`src/rtl/percept_uart_rx_if.sv`:
```
// Strobe bundle from the UART front-end to the node's control/data stages.
// master drives data + strobes; slave consumes them with no backpressure.
interface percept_uart_rx_if;
  logic [7:0] data;
  logic       data_valid;
  logic       pkt_start;
  logic       pkt_end;
  logic       frame_err;

  modport master (
    output data,
    output data_valid,
    output pkt_start,
    output pkt_end,
    output frame_err
  );

  modport slave (
    input data,
    input data_valid,
    input pkt_start,
    input pkt_end,
    input frame_err
  );
endinterface

```
`src/rtl/percept_uart_rx.sv`:
```
// 8N1 UART deframer with idle-gap packet delimiting and address filter.
// Ports: clk, rst (async high), address, rx in; pkt (master) strobes out.
module percept_uart_rx #(
  parameter int unsigned CLKS_PER_BIT = 868,
  parameter int unsigned IDLE_BITS    = 12,
  parameter logic [7:0]  BCAST_ADDR   = 8'hFF
) (
  input  logic       clk,
  input  logic       rst,
  input  logic [7:0] address,
  input  logic       rx,
  percept_uart_rx_if.master pkt
);

  localparam int unsigned HALF     = CLKS_PER_BIT / 2;
  localparam int unsigned IDLE_MAX = IDLE_BITS * CLKS_PER_BIT;
  localparam int          CW       = $clog2(CLKS_PER_BIT);
  localparam int          IW       = $clog2(IDLE_MAX + 1);

  typedef enum logic [1:0] {
    B_IDLE, B_START, B_DATA, B_STOP
  } bstate_t;

  typedef enum logic [1:0] {
    P_WAIT, P_ACCEPT, P_DROP
  } pstate_t;

  logic s1, s2, sp;
  logic rxs, fall;

  bstate_t bstate, bnext;
  logic [CW-1:0] cnt, cnt_n;
  logic [2:0] bitn, bit_n;
  logic [7:0] sh, sh_n;
  logic done, ferr;

  logic [IW-1:0] idle_cnt;
  logic idling, gap;

  pstate_t pstate, pnext;
  logic [7:0] data_r, data_n;
  logic dv_r, dv_n;
  logic ps_r, ps_n;
  logic pe_r, pe_n;
  logic fe_r, fe_n;
  logic hit;

  // sp is the previous synchronised sample, used only for edge detect
  always_ff @(posedge clk or posedge rst) begin
    if (rst) begin
      s1 <= 1'b1;
      s2 <= 1'b1;
      sp <= 1'b1;
    end else begin
      s1 <= rx;
      s2 <= s1;
      sp <= s2;
    end
  end

  assign rxs  = s2;
  assign fall = sp & ~s2;

  always_ff @(posedge clk or posedge rst) begin
    if (rst) begin
      bstate <= B_IDLE;
      cnt    <= '0;
      bitn   <= '0;
      sh     <= '0;
    end else begin
      bstate <= bnext;
      cnt    <= cnt_n;
      bitn   <= bit_n;
      sh     <= sh_n;
    end
  end

  always_comb begin
    bnext = bstate;
    cnt_n = cnt;
    bit_n = bitn;
    sh_n  = sh;
    done  = 1'b0;
    ferr  = 1'b0;
    unique case (bstate)
      B_IDLE: begin
        if (fall) begin
          bnext = B_START;
          cnt_n = '0;
        end
      end
      B_START: begin
        if (cnt == CW'(HALF - 1)) begin
          cnt_n = '0;
          bit_n = '0;
          bnext = rxs ? B_IDLE : B_DATA;
        end else begin
          cnt_n = cnt + 1'b1;
        end
      end
      B_DATA: begin
        if (cnt == CW'(CLKS_PER_BIT - 1)) begin
          cnt_n = '0;
          sh_n  = {rxs, sh[7:1]};
          bit_n = bitn + 3'd1;
          if (bitn == 3'd7) bnext = B_STOP;
        end else begin
          cnt_n = cnt + 1'b1;
        end
      end
      B_STOP: begin
        if (cnt == CW'(CLKS_PER_BIT - 1)) begin
          cnt_n = '0;
          bnext = B_IDLE;
          done  = rxs;
          ferr  = ~rxs;
        end else begin
          cnt_n = cnt + 1'b1;
        end
      end
      default: bnext = B_IDLE;
    endcase
  end

  // Starts saturated so the first byte after reset counts as a header
  assign idling = (bstate == B_IDLE) && rxs;
  assign gap    = idling && (idle_cnt == IW'(IDLE_MAX - 1));

  always_ff @(posedge clk or posedge rst) begin
    if (rst) begin
      idle_cnt <= IW'(IDLE_MAX);
    end else if (!idling) begin
      idle_cnt <= '0;
    end else if (idle_cnt != IW'(IDLE_MAX)) begin
      idle_cnt <= idle_cnt + 1'b1;
    end
  end

  assign hit = (sh == address) || (sh == BCAST_ADDR);

  always_ff @(posedge clk or posedge rst) begin
    if (rst) begin
      pstate <= P_WAIT;
      data_r <= '0;
      dv_r   <= 1'b0;
      ps_r   <= 1'b0;
      pe_r   <= 1'b0;
      fe_r   <= 1'b0;
    end else begin
      pstate <= pnext;
      data_r <= data_n;
      dv_r   <= dv_n;
      ps_r   <= ps_n;
      pe_r   <= pe_n;
      fe_r   <= fe_n;
    end
  end

  // done, ferr and gap are mutually exclusive, so at most one strobe
  always_comb begin
    pnext  = pstate;
    data_n = data_r;
    dv_n   = 1'b0;
    ps_n   = 1'b0;
    pe_n   = 1'b0;
    fe_n   = ferr;
    unique case (pstate)
      P_WAIT: begin
        if (done) begin
          pnext = hit ? P_ACCEPT : P_DROP;
          ps_n  = hit;
        end
      end
      P_ACCEPT: begin
        if (done) begin
          data_n = sh;
          dv_n   = 1'b1;
        end else if (gap) begin
          pe_n  = 1'b1;
          pnext = P_WAIT;
        end
      end
      P_DROP: begin
        if (gap) pnext = P_WAIT;
      end
      default: pnext = P_WAIT;
    endcase
  end

  assign pkt.data       = data_r;
  assign pkt.data_valid = dv_r;
  assign pkt.pkt_start  = ps_r;
  assign pkt.pkt_end    = pe_r;
  assign pkt.frame_err  = fe_r;

endmodule

```
`src/flat_wrapper.sv`:
```
// flat-port wrapper written by rule: the top's interface ports become plain ports
module percept_uart_rx_flat 
#(
  parameter int unsigned CLKS_PER_BIT = 868,
  parameter int unsigned IDLE_BITS    = 12,
  parameter logic [7:0]  BCAST_ADDR   = 8'hFF
)
  (clk, rst, address, rx, pkt_data, pkt_data_valid, pkt_pkt_start, pkt_pkt_end, pkt_frame_err);
  percept_uart_rx_if pkt_i ();
  input  logic clk;
  input  logic rst;
  input  logic [7:0] address;
  input  logic rx;
  output wire logic [$bits(pkt_i.data)-1:0] pkt_data;
  output wire logic [$bits(pkt_i.data_valid)-1:0] pkt_data_valid;
  output wire logic [$bits(pkt_i.pkt_start)-1:0] pkt_pkt_start;
  output wire logic [$bits(pkt_i.pkt_end)-1:0] pkt_pkt_end;
  output wire logic [$bits(pkt_i.frame_err)-1:0] pkt_frame_err;
  assign pkt_data = pkt_i.data;
  assign pkt_data_valid = pkt_i.data_valid;
  assign pkt_pkt_start = pkt_i.pkt_start;
  assign pkt_pkt_end = pkt_i.pkt_end;
  assign pkt_frame_err = pkt_i.frame_err;
  percept_uart_rx #(.CLKS_PER_BIT(CLKS_PER_BIT), .IDLE_BITS(IDLE_BITS), .BCAST_ADDR(BCAST_ADDR)) u_core (.clk(clk), .rst(rst), .address(address), .rx(rx), .pkt(pkt_i));
endmodule
```
`config.mk`:
```
export PLATFORM = ihp-sg13g2
export DESIGN_NAME = percept_uart_rx_flat
export DESIGN_NICKNAME = d
export VERILOG_FILES = /design/src/rtl/percept_uart_rx_if.sv /design/src/rtl/percept_uart_rx.sv /design/src/flat_wrapper.sv
export SDC_FILE = /design/constraint.sdc
export NUM_CORES = 1
export LEC_CHECK = 0
export BUFFER_PORTS_ARGS = -buffer_cell sg13g2_buf_2
export CORE_AREA = 18 18 113 116
export CTS_CLUSTER_DIAMETER = 80
export DETAILED_ROUTE_END_ITERATION = 16
export DIE_AREA = 0 0 131 134
export PLACE_DENSITY = 0.76
export REMOVE_ABC_BUFFERS = 1
export SLEW_MARGIN = 20
export SYNTH_ARGS = -nofsm -noshare
export SYNTH_HDL_FRONTEND = slang
export SYNTH_SLANG_ARGS = --single-unit
```
`constraint.sdc`:
```
create_clock -name clk -period 1.35 [get_ports clk]
set_clock_uncertainty 0.15 [all_clocks]
set_input_delay 0.135 -clock clk [delete_from_list [all_inputs] [get_ports clk]]
set_output_delay 0.135 -clock clk [all_outputs]
set_load 0.03 [all_outputs]
```
# Word-level counts from Yosys, hierarchy flattened
# Index checks and enable logic that the tools add are counted.
# word_totals
out_inout_bits	12
wordCells	83
register_bits	54
# classes
bitwise_logic	2
n_eq_ne	20
n_mux	32
n_reduce_logical	12
addsub	3
# ops
operator	n
2-to-1 mux 10 bit	3
one-hot mux 10 bit (3 select lines)	1
2-to-1 mux 14 bit	2
2-to-1 mux 2 bit	10
adder 14 x 1 -> 14 bit (second input constant)	1
== test 14 bit (second input constant)	1
!= test 14 bit (second input constant)	1
!= test 2 x 1 -> 1 bit (second input constant)	6
2-to-1 mux 1 bit	11
adder 10 x 1 -> 10 bit (second input constant)	1
== test 10 bit (second input constant)	1
== test 10 x 9 -> 1 bit (second input constant)	1
== test 8 bit	1
== test 8 bit (second input constant)	1
one-hot mux 2 bit (4 select lines)	1
== test 2 bit (second input constant)	3
2-to-1 mux 3 bit	2
one-hot mux 2 bit (3 select lines)	1
one-hot mux 3 bit (2 select lines)	1
AND reduction 2 bit	3
AND reduction 5 bit	1
== test 2 x 1 -> 1 bit (second input constant)	2
logical NOT 2 bit	2
!= test 2 bit (second input constant)	2
9 further kinds	10

# Logic depth before layout (Yosys ltp)
# Gate-level depths: netlist (run 1).
# depth
word_depth	6
depth_mapped	6
mapped_depth_nobuf	5

# Worst setup path before layout (run 1)
# No wires, ideal clock.
# synth_path
path_kind	register -> register
startpoint	register u_core.idle_cnt[0]
endpoint	register u_core.idle_cnt[13]
path_slack_ps	-111
path_stages_with_launch	6
arrival_time_ps	1189
setup_time_ps	122
period_less_slack_ps	1461
cell_sequence	dfrbpq_1 -> nand4_1 -> nor4_2 -> nand4_1 -> nor2_2 -> mux2_1
# synth_between
elab_chain_len	3
word_cells_on_any_way	5
cone_classes	add/sub: 1; eq/ne: 2; mux: 2
# synth_rtl
item	line	source
from (decl)	percept_uart_rx.sv:37	logic [IW-1:0] idle_cnt;
from (signal assigned)	percept_uart_rx.sv:131	idle_cnt <= IW'(IDLE_MAX);
from (signal assigned)	percept_uart_rx.sv:135	idle_cnt <= idle_cnt + 1'b1;
adder 14 x 1 -> 14 bit	percept_uart_rx.sv:135	
2-to-1 mux 14 bit	percept_uart_rx.sv:134	end else if (idle_cnt != IW'(IDLE_MAX)) begin
2-to-1 mux 14 bit	percept_uart_rx.sv:132	end else if (!idling) begin
# Parallel ways exist; a longest one is shown, timed or not. The select of a mux whose other input is x is not followed.
# A chain may end at the register's enable or synchronous reset.

# Worst setup path after layout (run 1)
# layout_path
startpoint	register u_core.cnt[4]
endpoint	register u_core.data_r[3] (netlist: u_core.pkt.data[3])
# layout_between
elab_chain_len	4
# layout_rtl
item	line	source
from (decl)	percept_uart_rx.sv:32	logic [CW-1:0] cnt, cnt_n;
from (signal assigned)	percept_uart_rx.sv:72	cnt <= cnt_n;
== test 10 bit	percept_uart_rx.sv:112	if (cnt == CW'(CLKS_PER_BIT - 1)) begin
2-to-1 mux 1 bit	percept_uart_rx.sv:112	
2-to-1 mux 1 bit	percept_uart_rx.sv:85	unique case (bstate)
AND reduction 2 bit (no source line)	--	
to (signal assigned)	percept_uart_rx.sv:151	data_r <= data_n;
to (decl)	percept_uart_rx.sv:41	logic [7:0] data_r, data_n;
# Every way passes these cells.

==> results of run 1 <==
logic make-up after synthesis:
logic type | share of synthesized area
compound gates | 0.0425
flops | 0.574
xor+xnor | 0.0881
buf+inv | 0.0193
mux | 0.0669
simple gates | 0.210
registers in the layout (all words and copies together), names as in the netlist:
register	flops
u_core.idle_cnt	14
u_core.cnt	10
u_core.pkt.data	8
u_core.sh	8
u_core.bitn	3
u_core.bstate	2
u_core.pstate	2
u_core.pkt.data_valid	1
u_core.pkt.frame_err	1
u_core.pkt.pkt_end	1
u_core.pkt.pkt_start	1
u_core.rxs	1
u_core.s1	1
u_core.sp	1
layer usage:
metal | global-route usage | routed length, um | vias up
Metal5 | 0 | 0 | -
Metal4 | 0 | 174 | 0
Metal3 | 0.0831 | 2970 | 30
Metal2 | 0.155 | 3610 | 848
Metal1 | - | - | 990
stage by stage:
stage	utilization	worst slack [ns]	hold slack [ns]	instance area, um2
finish	0.585	0.0685	0.0562	5230
global route	0.585	-0.00310	0.0416	5230
CTS	0.581	0.00903	0.0474	5190
detailed placement	0.563	-0.0347	0.0378	5030
global placement	0.563	-0.0633	0.0353	5030
floorplan	-	-0.389	0.0336	4570
synthesized netlist by cell type:
| master | count |
|---|---|
| sg13g2_o21ai_1 | 7 |
| sg13g2_dfrbpq_1 | 54 |
| sg13g2_nand3_1 | 14 |
| sg13g2_nand3b_1 | 1 |
| sg13g2_a22oi_1 | 1 |
| sg13g2_nor4_1 | 8 |
| sg13g2_nand2b_1 | 9 |
| sg13g2_nor4_2 | 2 |
| sg13g2_xor2_1 | 21 |
| sg13g2_xnor2_1 | 7 |
| sg13g2_buf_1 | 3 |
| sg13g2_inv_1 | 9 |
| sg13g2_buf_2 | 2 |
| sg13g2_nand2_1 | 15 |
| sg13g2_nor2_1 | 26 |
| sg13g2_and3_1 | 2 |
| sg13g2_nor2b_1 | 4 |
| sg13g2_or2_1 | 2 |
| sg13g2_a21o_1 | 1 |
| sg13g2_and2_1 | 5 |
| sg13g2_or4_1 | 1 |
| sg13g2_nor3_1 | 6 |
| sg13g2_mux2_1 | 17 |
| sg13g2_nor2_2 | 1 |
| sg13g2_a21oi_1 | 12 |
| sg13g2_nand4_1 | 9 |
| sg13g2_or3_2 | 1 |
cell type report:
cell class | count | area [um2] | area share
multi-input combinational | 172 | 1900 | 0.364
sequential | 54 | 2650 | 0.506
clock buffer | 9 | 131 | 0.0250
timing repair buffer | 56 | 488 | 0.0933
inverter | 9 | 49.0 | 0.00937
clock inverter | 2 | 10.9 | 0.00208
power breakdown:
group,switching (W),internal (W)
Clock,0.000324,0.000250
Sequential,0.0000622,0.00226
Combinational,0.000109,0.000117
Total,0.000495,0.00263
repair_timing:
item / CTS / global route
hold endpoints to repair: 1 / 0
hold buffers: 1 / 0
setup buffers: 0 / 1
setup endpoints to repair: 5 / 36
pin swaps: 0 / 3
gates resized for setup: 1 / 10
final timing paths:
path	to	slack, ns	depth (start not counted)
setup / recovery	u_core.pkt.data[3]	0.07	6
hold / removal	u_core.idle_cnt[8]	0.06	2
setup reg to reg	u_core.pkt.data[3]	0.07	6
hold reg to reg	u_core.rxs	0.06	0
max in group asynchronous	u_core.sh[3]	0.63	4
min in group clk	u_core.rxs	0.06	0
==> results.sh, run 1 <==
export IMPL_critPathArrivalTime_ns=1.25
export IMPL_dieArea_um2=17600
export IMPL_finalSetupTns_ns=0
export IMPL_data_required_critical_path_ns=1.32
export IMPL_static_leakage_power_nw=261
export IMPL_finalPower_w=0.00313
export IMPL_first_global_vias=1924
export IMPL_buffer_ports_inserted=22
export IMPL_route_detailed_drc=0
export IMPL_post_route_cells_drive_above_1_share=0.172
export IMPL_post_synth_cell_area_avg_um2=19.2
export IMPL_overflow=0
export IMPL_gpl_final_weighted_congestion=0.512
export IMPL_netlist_area_leader_share=0.574
export IMPL_floorplan_core_area_um2=8940
export IMPL_inst_count_dp=289
export IMPL_n_antenna_cell=0
export IMPL_boundaryPins=23
export IMPL_timing_hold_worst_class="in -> async"
export IMPL_mostFrequentLayoutCell="sg13g2_dfrbpq_1"
export IMPL_syn_cell_area_um2=4610
export IMPL_die_w_um=131
export IMPL_status="finished clean"
export IMPL_synth_seq_area_share=0.574
export IMPL_normalized_max_slew_margin=0.884
export IMPL_startpoint_of_the_lowest_slack_register_to_register_path="u_core.cnt[4]"
export IMPL_final_cells=302
export IMPL_track_usage=0.0568
export IMPL_cap_viol_max_count=0
export IMPL_routed_wire_length_per_instance_um=22.4
export IMPL_final_hold_violation_count=0
export IMPL_crit_path_start="u_core.cnt[4]"
export IMPL_vias_after_detailed_routing=1868
export IMPL_grt_start_max_net_pins=9
export IMPL_post_synth_top_area_cell="sg13g2_dfrbpq_1"
export IMPL_worstSetupPathType="reg -> reg"
export IMPL_drt_first_pass_iters=4
export IMPL_path_delay_family="simple AND/OR/NAND/NOR gates"
export IMPL_ys_top_cells_by_area="sg13g2_dfrbpq_1 57%, sg13g2_mux2_1 6.7%, sg13g2_xor2_1 6.6%, sg13g2_nor2_1 4.1%, sg13g2_nand3_1 2.8%"
export IMPL_postSynthCellCount=240
export IMPL_path_buf_inv=1
export IMPL_count_of_clock_tree_sinks=54
export IMPL_clock_root_buffer="sg13g2_buf_4"
export IMPL_timing_critical_path_from_type="register"
export IMPL_drv_fanout=0
export IMPL_tritoncts_num_buffers=9
export IMPL_final_max_slew_violation_count=0
export IMPL_synth_seq_cells=54
export IMPL_clkLatencyLatePin_ns=0.24
export IMPL_fill_cells=454
export IMPL_yosysWarningCount=1
export IMPL_grt_pass1_wl_um=11300
export IMPL_drt_iter0_drc=127
export IMPL_dp_hpwl_um=5150
export IMPL_cellPowerDensity_nw_per_um2=598
export IMPL_area_delta_synth_final_pct=13.4
export IMPL_rows=25
export IMPL_num_tap_cells=0
export IMPL_number_of_antenna_violations_at_the_first_check_in_global_routing=0
export IMPL_most_common_layout_cells="52 x sg13g2_dfrbpq_1, 31 x sg13g2_buf_2, 25 x sg13g2_nor2_1"
export IMPL_drtAntennaViolNets=0
export IMPL_finalSetupViolCount=0
export IMPL_path_cells="nand2b_1, nor4_2, and2_1, nand3_1, buf_2, mux2_1"
export IMPL_crit_fanout=8
export IMPL_timing_final_crit_period_ns=1.28
export IMPL_vdd_drop_max_mv=6.78
export IMPL_die_height_um=134
export IMPL_clock_fmax_ghz=0.780
export IMPL_num_nets_final=313
export IMPL_cts_clk_slew_worst_paths_ns=0.05
export IMPL_worst_setup_path_end_kind="register"
export IMPL_clock_path_buffers=2
export IMPL_worst_path_max_delay_cell="sg13g2_dfrbpq_1"
export IMPL_htreeDepth=3
export IMPL_routed_wirelength_um=6760
export IMPL_floorplan_initialDensity=0.516
export IMPL_critical_path_max_stage_delay_ns=0.19
export IMPL_yosys_cell_types=27
export IMPL_drt_via_density=6.19
export IMPL_cts_tree="done"
export IMPL_timing_final_crit_share=0.949
export IMPL_worst_pin_slew_ns=0.290
No activity file was read; power rests on OpenSTA's default activity.
==> inputs of run 2 (changes only) <==
REMOVE_ABC_BUFFERS = default   (was 1)
==> run 2 against run 1 <==
First-iteration DRC count decreased by 13%. Register-to-register slack about the same. Clock-buffer cell count increased by 5. Routed wire length increased by 7.0%. Largest power group unchanged.
==> results.sh, run 2 (same netlist as run 1, synthesis figures left out) <==
export IMPL_count_of_clock_tree_sinks=54
export IMPL_fill_cells=462
export IMPL_data_required_critical_path_ns=1.32
export IMPL_normalized_max_slew_margin=0.910
export IMPL_endpoint_of_the_most_critical_register_to_register_path="u_core.sh[5]"
export IMPL_track_usage=0.0610
export IMPL_most_common_layout_cells="51 x sg13g2_dfrbpq_1, 41 x sg13g2_buf_1, 29 x sg13g2_buf_2"
export IMPL_timing_critical_path_from_type="register"
export IMPL_clock_path_buffers=2
export IMPL_floorplan_core_area_um2=8940
export IMPL_htreeDepth=3
export IMPL_synth_net_count=251
export IMPL_area_delta_synth_final_pct=16.3
export IMPL_floorplan_initialDensity=0.516
export IMPL_worst_setup_path_end_kind="register"
export IMPL_number_of_flip_flops_in_the_largest_register=14
export IMPL_critPathCapture="u_core.sh[5]"
export IMPL_cts_tree="done"
export IMPL_static_leakage_power_nw=251
export IMPL_timing_final_crit_share=0.960
export IMPL_dp_hpwl_um=5410
export IMPL_overflow=0
export IMPL_most_used_routing_layer_in_global_routing="Metal2"
export IMPL_boundaryPins=23
export IMPL_drv_fanout=0
export IMPL_largest_registers="u_core.idle_cnt x14, u_core.cnt x10"
export IMPL_routed_wire_length_per_instance_um=22.7
export IMPL_n_antenna_cell=0
export IMPL_finalSetupViolCount=0
export IMPL_number_of_antenna_violations_at_the_first_check_in_global_routing=0
export IMPL_first_global_vias=1983
export IMPL_metal3_usage=0.0937
export IMPL_post_route_cells_drive_above_1_share=0.169
export IMPL_die_height_um=134
export IMPL_register_with_the_highest_flop_count="u_core.idle_cnt"
export IMPL_final_hold_violation_count=0
export IMPL_cellPowerDensity_nw_per_um2=599
export IMPL_gr_util_metal2=0.159
export IMPL_clkLatencyLatePin_ns=0.24
export IMPL_clock_root_buffer="sg13g2_buf_4"
export IMPL_r2r_cells=5
export IMPL_preCtsSetupSlack_ns=0.0120
export IMPL_vias_after_detailed_routing=1906
export IMPL_grt_util_metal4=0.000551
export IMPL_worstSetupPathType="reg -> reg"
export IMPL_dieArea_um2=17600
export IMPL_timing_hold_worst_class="in -> async"
export IMPL_clock_fmax_ghz=0.772
export IMPL_mostFrequentLayoutCell="sg13g2_dfrbpq_1"
export IMPL_drt_via_density=5.97
export IMPL_crit_fanout=8
export IMPL_routed_wirelength_um=7230
export IMPL_num_tap_cells=0
export IMPL_startpoint_of_the_lowest_slack_register_to_register_path="u_core.cnt[1]"
export IMPL_buffer_ports_inserted=22
export IMPL_die_w_um=131
export IMPL_rsz0062_at_grt="yes"
export IMPL_gpl_final_weighted_congestion=0.508
export IMPL_crit_path_start="u_core.cnt[1]"
export IMPL_route_detailed_drc=0
export IMPL_final_max_slew_violation_count=0
export IMPL_num_nets_final=325
export IMPL_cts_clk_slew_worst_paths_ns=0.05
export IMPL_critPathArrivalTime_ns=1.26
export IMPL_finalSetupTns_ns=0
export IMPL_rows=25
export IMPL_timing_reg2reg_setup_slack_ns=0.05
export IMPL_vdd_drop_max_mv=3.34
export IMPL_drt_iter0_drc=110
export IMPL_final_critical_path_setup_slack_ns=0.0538
export IMPL_grt_start_max_net_pins=9
export IMPL_drtAntennaViolNets=0
export IMPL_worst_pin_slew_ns=0.226
export IMPL_status="finished clean"
export IMPL_grt_pass1_wl_um=12000
export IMPL_cap_viol_max_count=0
export IMPL_timing_final_crit_period_ns=1.30
export IMPL_drt_first_pass_iters=4
export IMPL_tritoncts_num_buffers=9
run 2: cell count changes in the layout (fill, tap and decap cells not counted), sizes merged:
cell and change:
buf +17
run 2: how the worst min path moves through the flow:
stage / startpoint / end / slack [ns] / cells after the start
after global routing: rst / u_core.cnt[3] / 0.001 / 2
after detailed placement: u_core.s1 / u_core.rxs / 0.04 / 0
final: rst / u_core.cnt[3] / 0.02 / 2
after global placement: u_core.s1 / u_core.rxs / 0.03 / 0
after floorplan: u_core.s1 / u_core.rxs / 0.03 / 0
after CTS: rst / u_core.cnt[3] / 0.01 / 2
run 2: per-stage QoR:
stage                     power [W]  cells  area, um2  hold slack, ns  utilization
final                       0.00321    319       5360          0.0164        0.600
after global routing        0.00333    319       5360         0.00142        0.600
after CTS                   0.00323    310       5260          0.0122        0.589
after detailed placement    0.00260    293       5070          0.0361        0.567
after global placement      0.00258    293       5070          0.0346        0.567
after floorplan             0.00249    240       4630          0.0336            -
run 2: what timing repair did:
| action | 4_1_cts | 5_1_grt |
|---|---|---|
| setup buffers | 0 | 9 |
| setup endpoints to repair | 1 | 32 |
| endpoints found under the hold margin | 1 | 0 |
| gates resized for setup | 1 | 8 |
| pin swaps | 0 | 2 |
| hold buffers | 1 | 0 |
run 2: layout make-up:
| class | instances | area (um2) | area share |
|---|---|---|---|
| clock inverter | 2 | 10.9 | 0.00203 |
| clock buffer | 14 | 167 | 0.0311 |
| sequential | 54 | 2650 | 0.494 |
| inverter | 9 | 50.8 | 0.00947 |
| timing repair buffer | 68 | 579 | 0.108 |
| multi-input combinational | 172 | 1910 | 0.355 |
run 2: critical path, cell delays in order, from the launching register on:
cell	delay [ns]
sg13g2_dfrbpq_1	0.23
sg13g2_nand2_1	0.08
sg13g2_nor4_2	0.17
sg13g2_and2_2	0.18
sg13g2_and2_2	0.19
sg13g2_mux2_1	0.18
run 2: power breakdown:
| part | total, W | internal (W) | switching, W |
|---|---|---|---|
| sequential | 0.00231 | 0.00226 | 0.0000499 |
| combinational | 0.000268 | 0.000130 | 0.000138 |
| clock | 0.000637 | 0.000292 | 0.000345 |
| total | 0.00321 | 0.00268 | 0.000533 |
run 2: per-layer routing:
metal | routed length, um | up-vias
Metal3 | 3280 | 29
Metal5 | 0 | -
Metal2 | 3770 | 855
Metal4 | 183 | 0
Metal1 | - | 1022
==> inputs of run 3 (changes only) <==
HOLD_SLACK_MARGIN = 0.12   (was default)
==> run 3 against run 2 <==
First-iteration DRC count stayed put. Clock-buffer cell count did not move. Register-to-register slack about the same. Cell area up 0.91%. Setup slack worse by 0.0062 ns. Critical endpoint unchanged. Largest power group unchanged.
==> results.sh, run 3 (same netlist as run 1, synthesis figures left out) <==
export IMPL_worstHoldEndpoint="u_core.pstate[1]"
export IMPL_preCtsSetupSlack_ns=0.0120
export IMPL_floorplan_initialDensity=0.516
export IMPL_gpl_final_weighted_congestion=0.508
export IMPL_endpoint_of_the_most_critical_register_to_register_path="u_core.sh[5]"
export IMPL_first_global_vias=1993
export IMPL_num_nets_final=328
export IMPL_floorplan_core_area_um2=8940
export IMPL_number_of_flip_flops_in_the_largest_register=14
export IMPL_count_of_clock_tree_sinks=54
export IMPL_dp_hpwl_um=5410
export IMPL_timing_hold_worst_class="reg -> reg"
export IMPL_timing_reg2reg_setup_slack_ns=0.05
export IMPL_buffer_ports_inserted=22
export IMPL_static_leakage_power_nw=248
export IMPL_status="finished clean"
export IMPL_rows=25
export IMPL_tritoncts_num_buffers=9
export IMPL_clock_path_buffers=2
export IMPL_timing_critical_path_from_type="register"
export IMPL_overflow=0
export IMPL_route_detailed_drc=0
export IMPL_drt_iter0_drc=110
export IMPL_min_from="u_core.pstate[0]"
export IMPL_r2r_cells=5
export IMPL_register_with_the_highest_flop_count="u_core.idle_cnt"
export IMPL_number_of_antenna_violations_at_the_first_check_in_global_routing=0
export IMPL_critical_path_max_stage_delay_ns=0.23
export IMPL_clock_root_buffer="sg13g2_buf_4"
export IMPL_vdd_drop_max_mv=3.34
export IMPL_final_hold_violation_count=0
export IMPL_final_critical_path_setup_slack_ns=0.0476
export IMPL_timing_final_crit_period_ns=1.30
export IMPL_num_tap_cells=0
export IMPL_register_area_um2=2650
export IMPL_multiInputGateArea_um2=1910
export IMPL_dieArea_um2=17600
export IMPL_drtAntennaViolNets=0
export IMPL_timing_final_crit_share=0.965
export IMPL_clkLatencyLatePin_ns=0.24
export IMPL_routed_wirelength_um=7280
export IMPL_crit_fanout=8
export IMPL_critPathArrivalTime_ns=1.27
export IMPL_boundaryPins=23
export IMPL_vias_after_detailed_routing=1913
export IMPL_data_required_critical_path_ns=1.32
export IMPL_hold_path_cell_count=1
export IMPL_n_antenna_cell=0
export IMPL_mostFrequentLayoutCell="sg13g2_dfrbpq_1"
export IMPL_worst_pin_slew_ns=0.233
export IMPL_finalSetupTns_ns=0
export IMPL_post_dp_cell_area_um2=5070
export IMPL_rsz0062_at_grt="yes"
export IMPL_synth_net_count=251
export IMPL_drt_first_pass_iters=4
export IMPL_cts_tree="done"
export IMPL_cpMostUsedCell="sg13g2_and2_2"
export IMPL_worst_setup_path_end_kind="register"
export IMPL_finalSetupViolCount=0
export IMPL_cts_clk_slew_worst_paths_ns=0.05
export IMPL_drt_via_density=5.94
export IMPL_htreeDepth=3
export IMPL_area_delta_synth_final_pct=17.3
export IMPL_final_max_slew_violation_count=0
export IMPL_clock_fmax_ghz=0.768
export IMPL_startpoint_of_the_lowest_slack_register_to_register_path="u_core.cnt[1]"
export IMPL_finalPower_w=0.00322
export IMPL_cellPowerDensity_nw_per_um2=595
export IMPL_track_usage=0.0612
export IMPL_worstSetupPathType="reg -> reg"
export IMPL_routed_wire_length_per_instance_um=22.6
export IMPL_final_design_area_no_fill_um2=5410
export IMPL_post_route_cells_drive_above_1_share=0.168
export IMPL_path_cells="nand2_1, nor4_2, and2_2, and2_2, mux2_1"
export IMPL_normalized_max_slew_margin=0.907
export IMPL_fill_cells=458
export IMPL_grt_pass1_wl_um=12000
export IMPL_cap_viol_max_count=0
export IMPL_die_height_um=134
export IMPL_die_w_um=131
export IMPL_grt_start_max_net_pins=9
export IMPL_drv_fanout=0
export IMPL_most_common_layout_cells="51 x sg13g2_dfrbpq_1, 41 x sg13g2_buf_1, 29 x sg13g2_buf_2"
export IMPL_worst_path_max_delay_cell="sg13g2_dfrbpq_1"
export IMPL_largest_registers="u_core.idle_cnt x14, u_core.cnt x10"
-- run 3: timing repair --
action,in CTS,in global routing
pin swaps,0,2
hold endpoints to repair,10,0
gates resized for setup,1,8
setup endpoints to repair,1,32
setup buffers,0,9
hold buffers,4,0
-- run 3: critical path, delay by kind of cell, from the launching register on --
kind	cells	cell delay, ns
flip-flops	1	0.23
AND/OR/NAND/NOR	4	0.62
multiplexers	1	0.18
-- run 3: worst max-delay path by stage --
stage / from / end / slack, ns / cells past startpoint
CTS: u_core.cnt[1] / u_core.sh[5] / 0.006 / 5
global route: u_core.cnt[6] / u_core.pkt.data[3] / -0.03 / 6
global placement: u_core.cnt[0] / u_core.bstate[0] / 0.01 / 7
floorplan: u_core.idle_cnt[1] / u_core.idle_cnt[13] / -0.04 / 5
detailed placement: u_core.cnt[0] / u_core.bstate[0] / 0.01 / 7
finish: u_core.cnt[1] / u_core.sh[5] / 0.05 / 5
-- run 3: per-layer routing --
metal	vias up	track usage	wire (um)	part of all wire
Metal4	0	0.000551	142	0.020
Metal5	-	0	0	0
Metal2	862	0.160	3860	0.53
Metal1	1029	-	-	-
Metal3	22	0.0939	3270	0.45
-- run 3: layout make-up --
type,instances,share of cell area
flip-flops and latches,54,0.490
repair buffers,71,0.116
clock inverters,2,0.00201
inverters,9,0.00939
clock buffers,14,0.0308
multi-input cells,172,0.352
-- run 3: stage by stage --
stage | util | hold slack [ns] | instances
2_1_floorplan | - | 0.0336 | 240
3_5_place_dp | 0.567 | 0.0361 | 293
3_3_place_gp | 0.567 | 0.0346 | 293
5_1_grt | 0.606 | 0.147 | 322
6_report | 0.606 | 0.117 | 322
4_1_cts | 0.595 | 0.122 | 313
-- run 3: report_power, final --
part           internal (W)  switching, W
registers           0.00226     0.0000498
clock network      0.000292      0.000346
logic              0.000135      0.000139
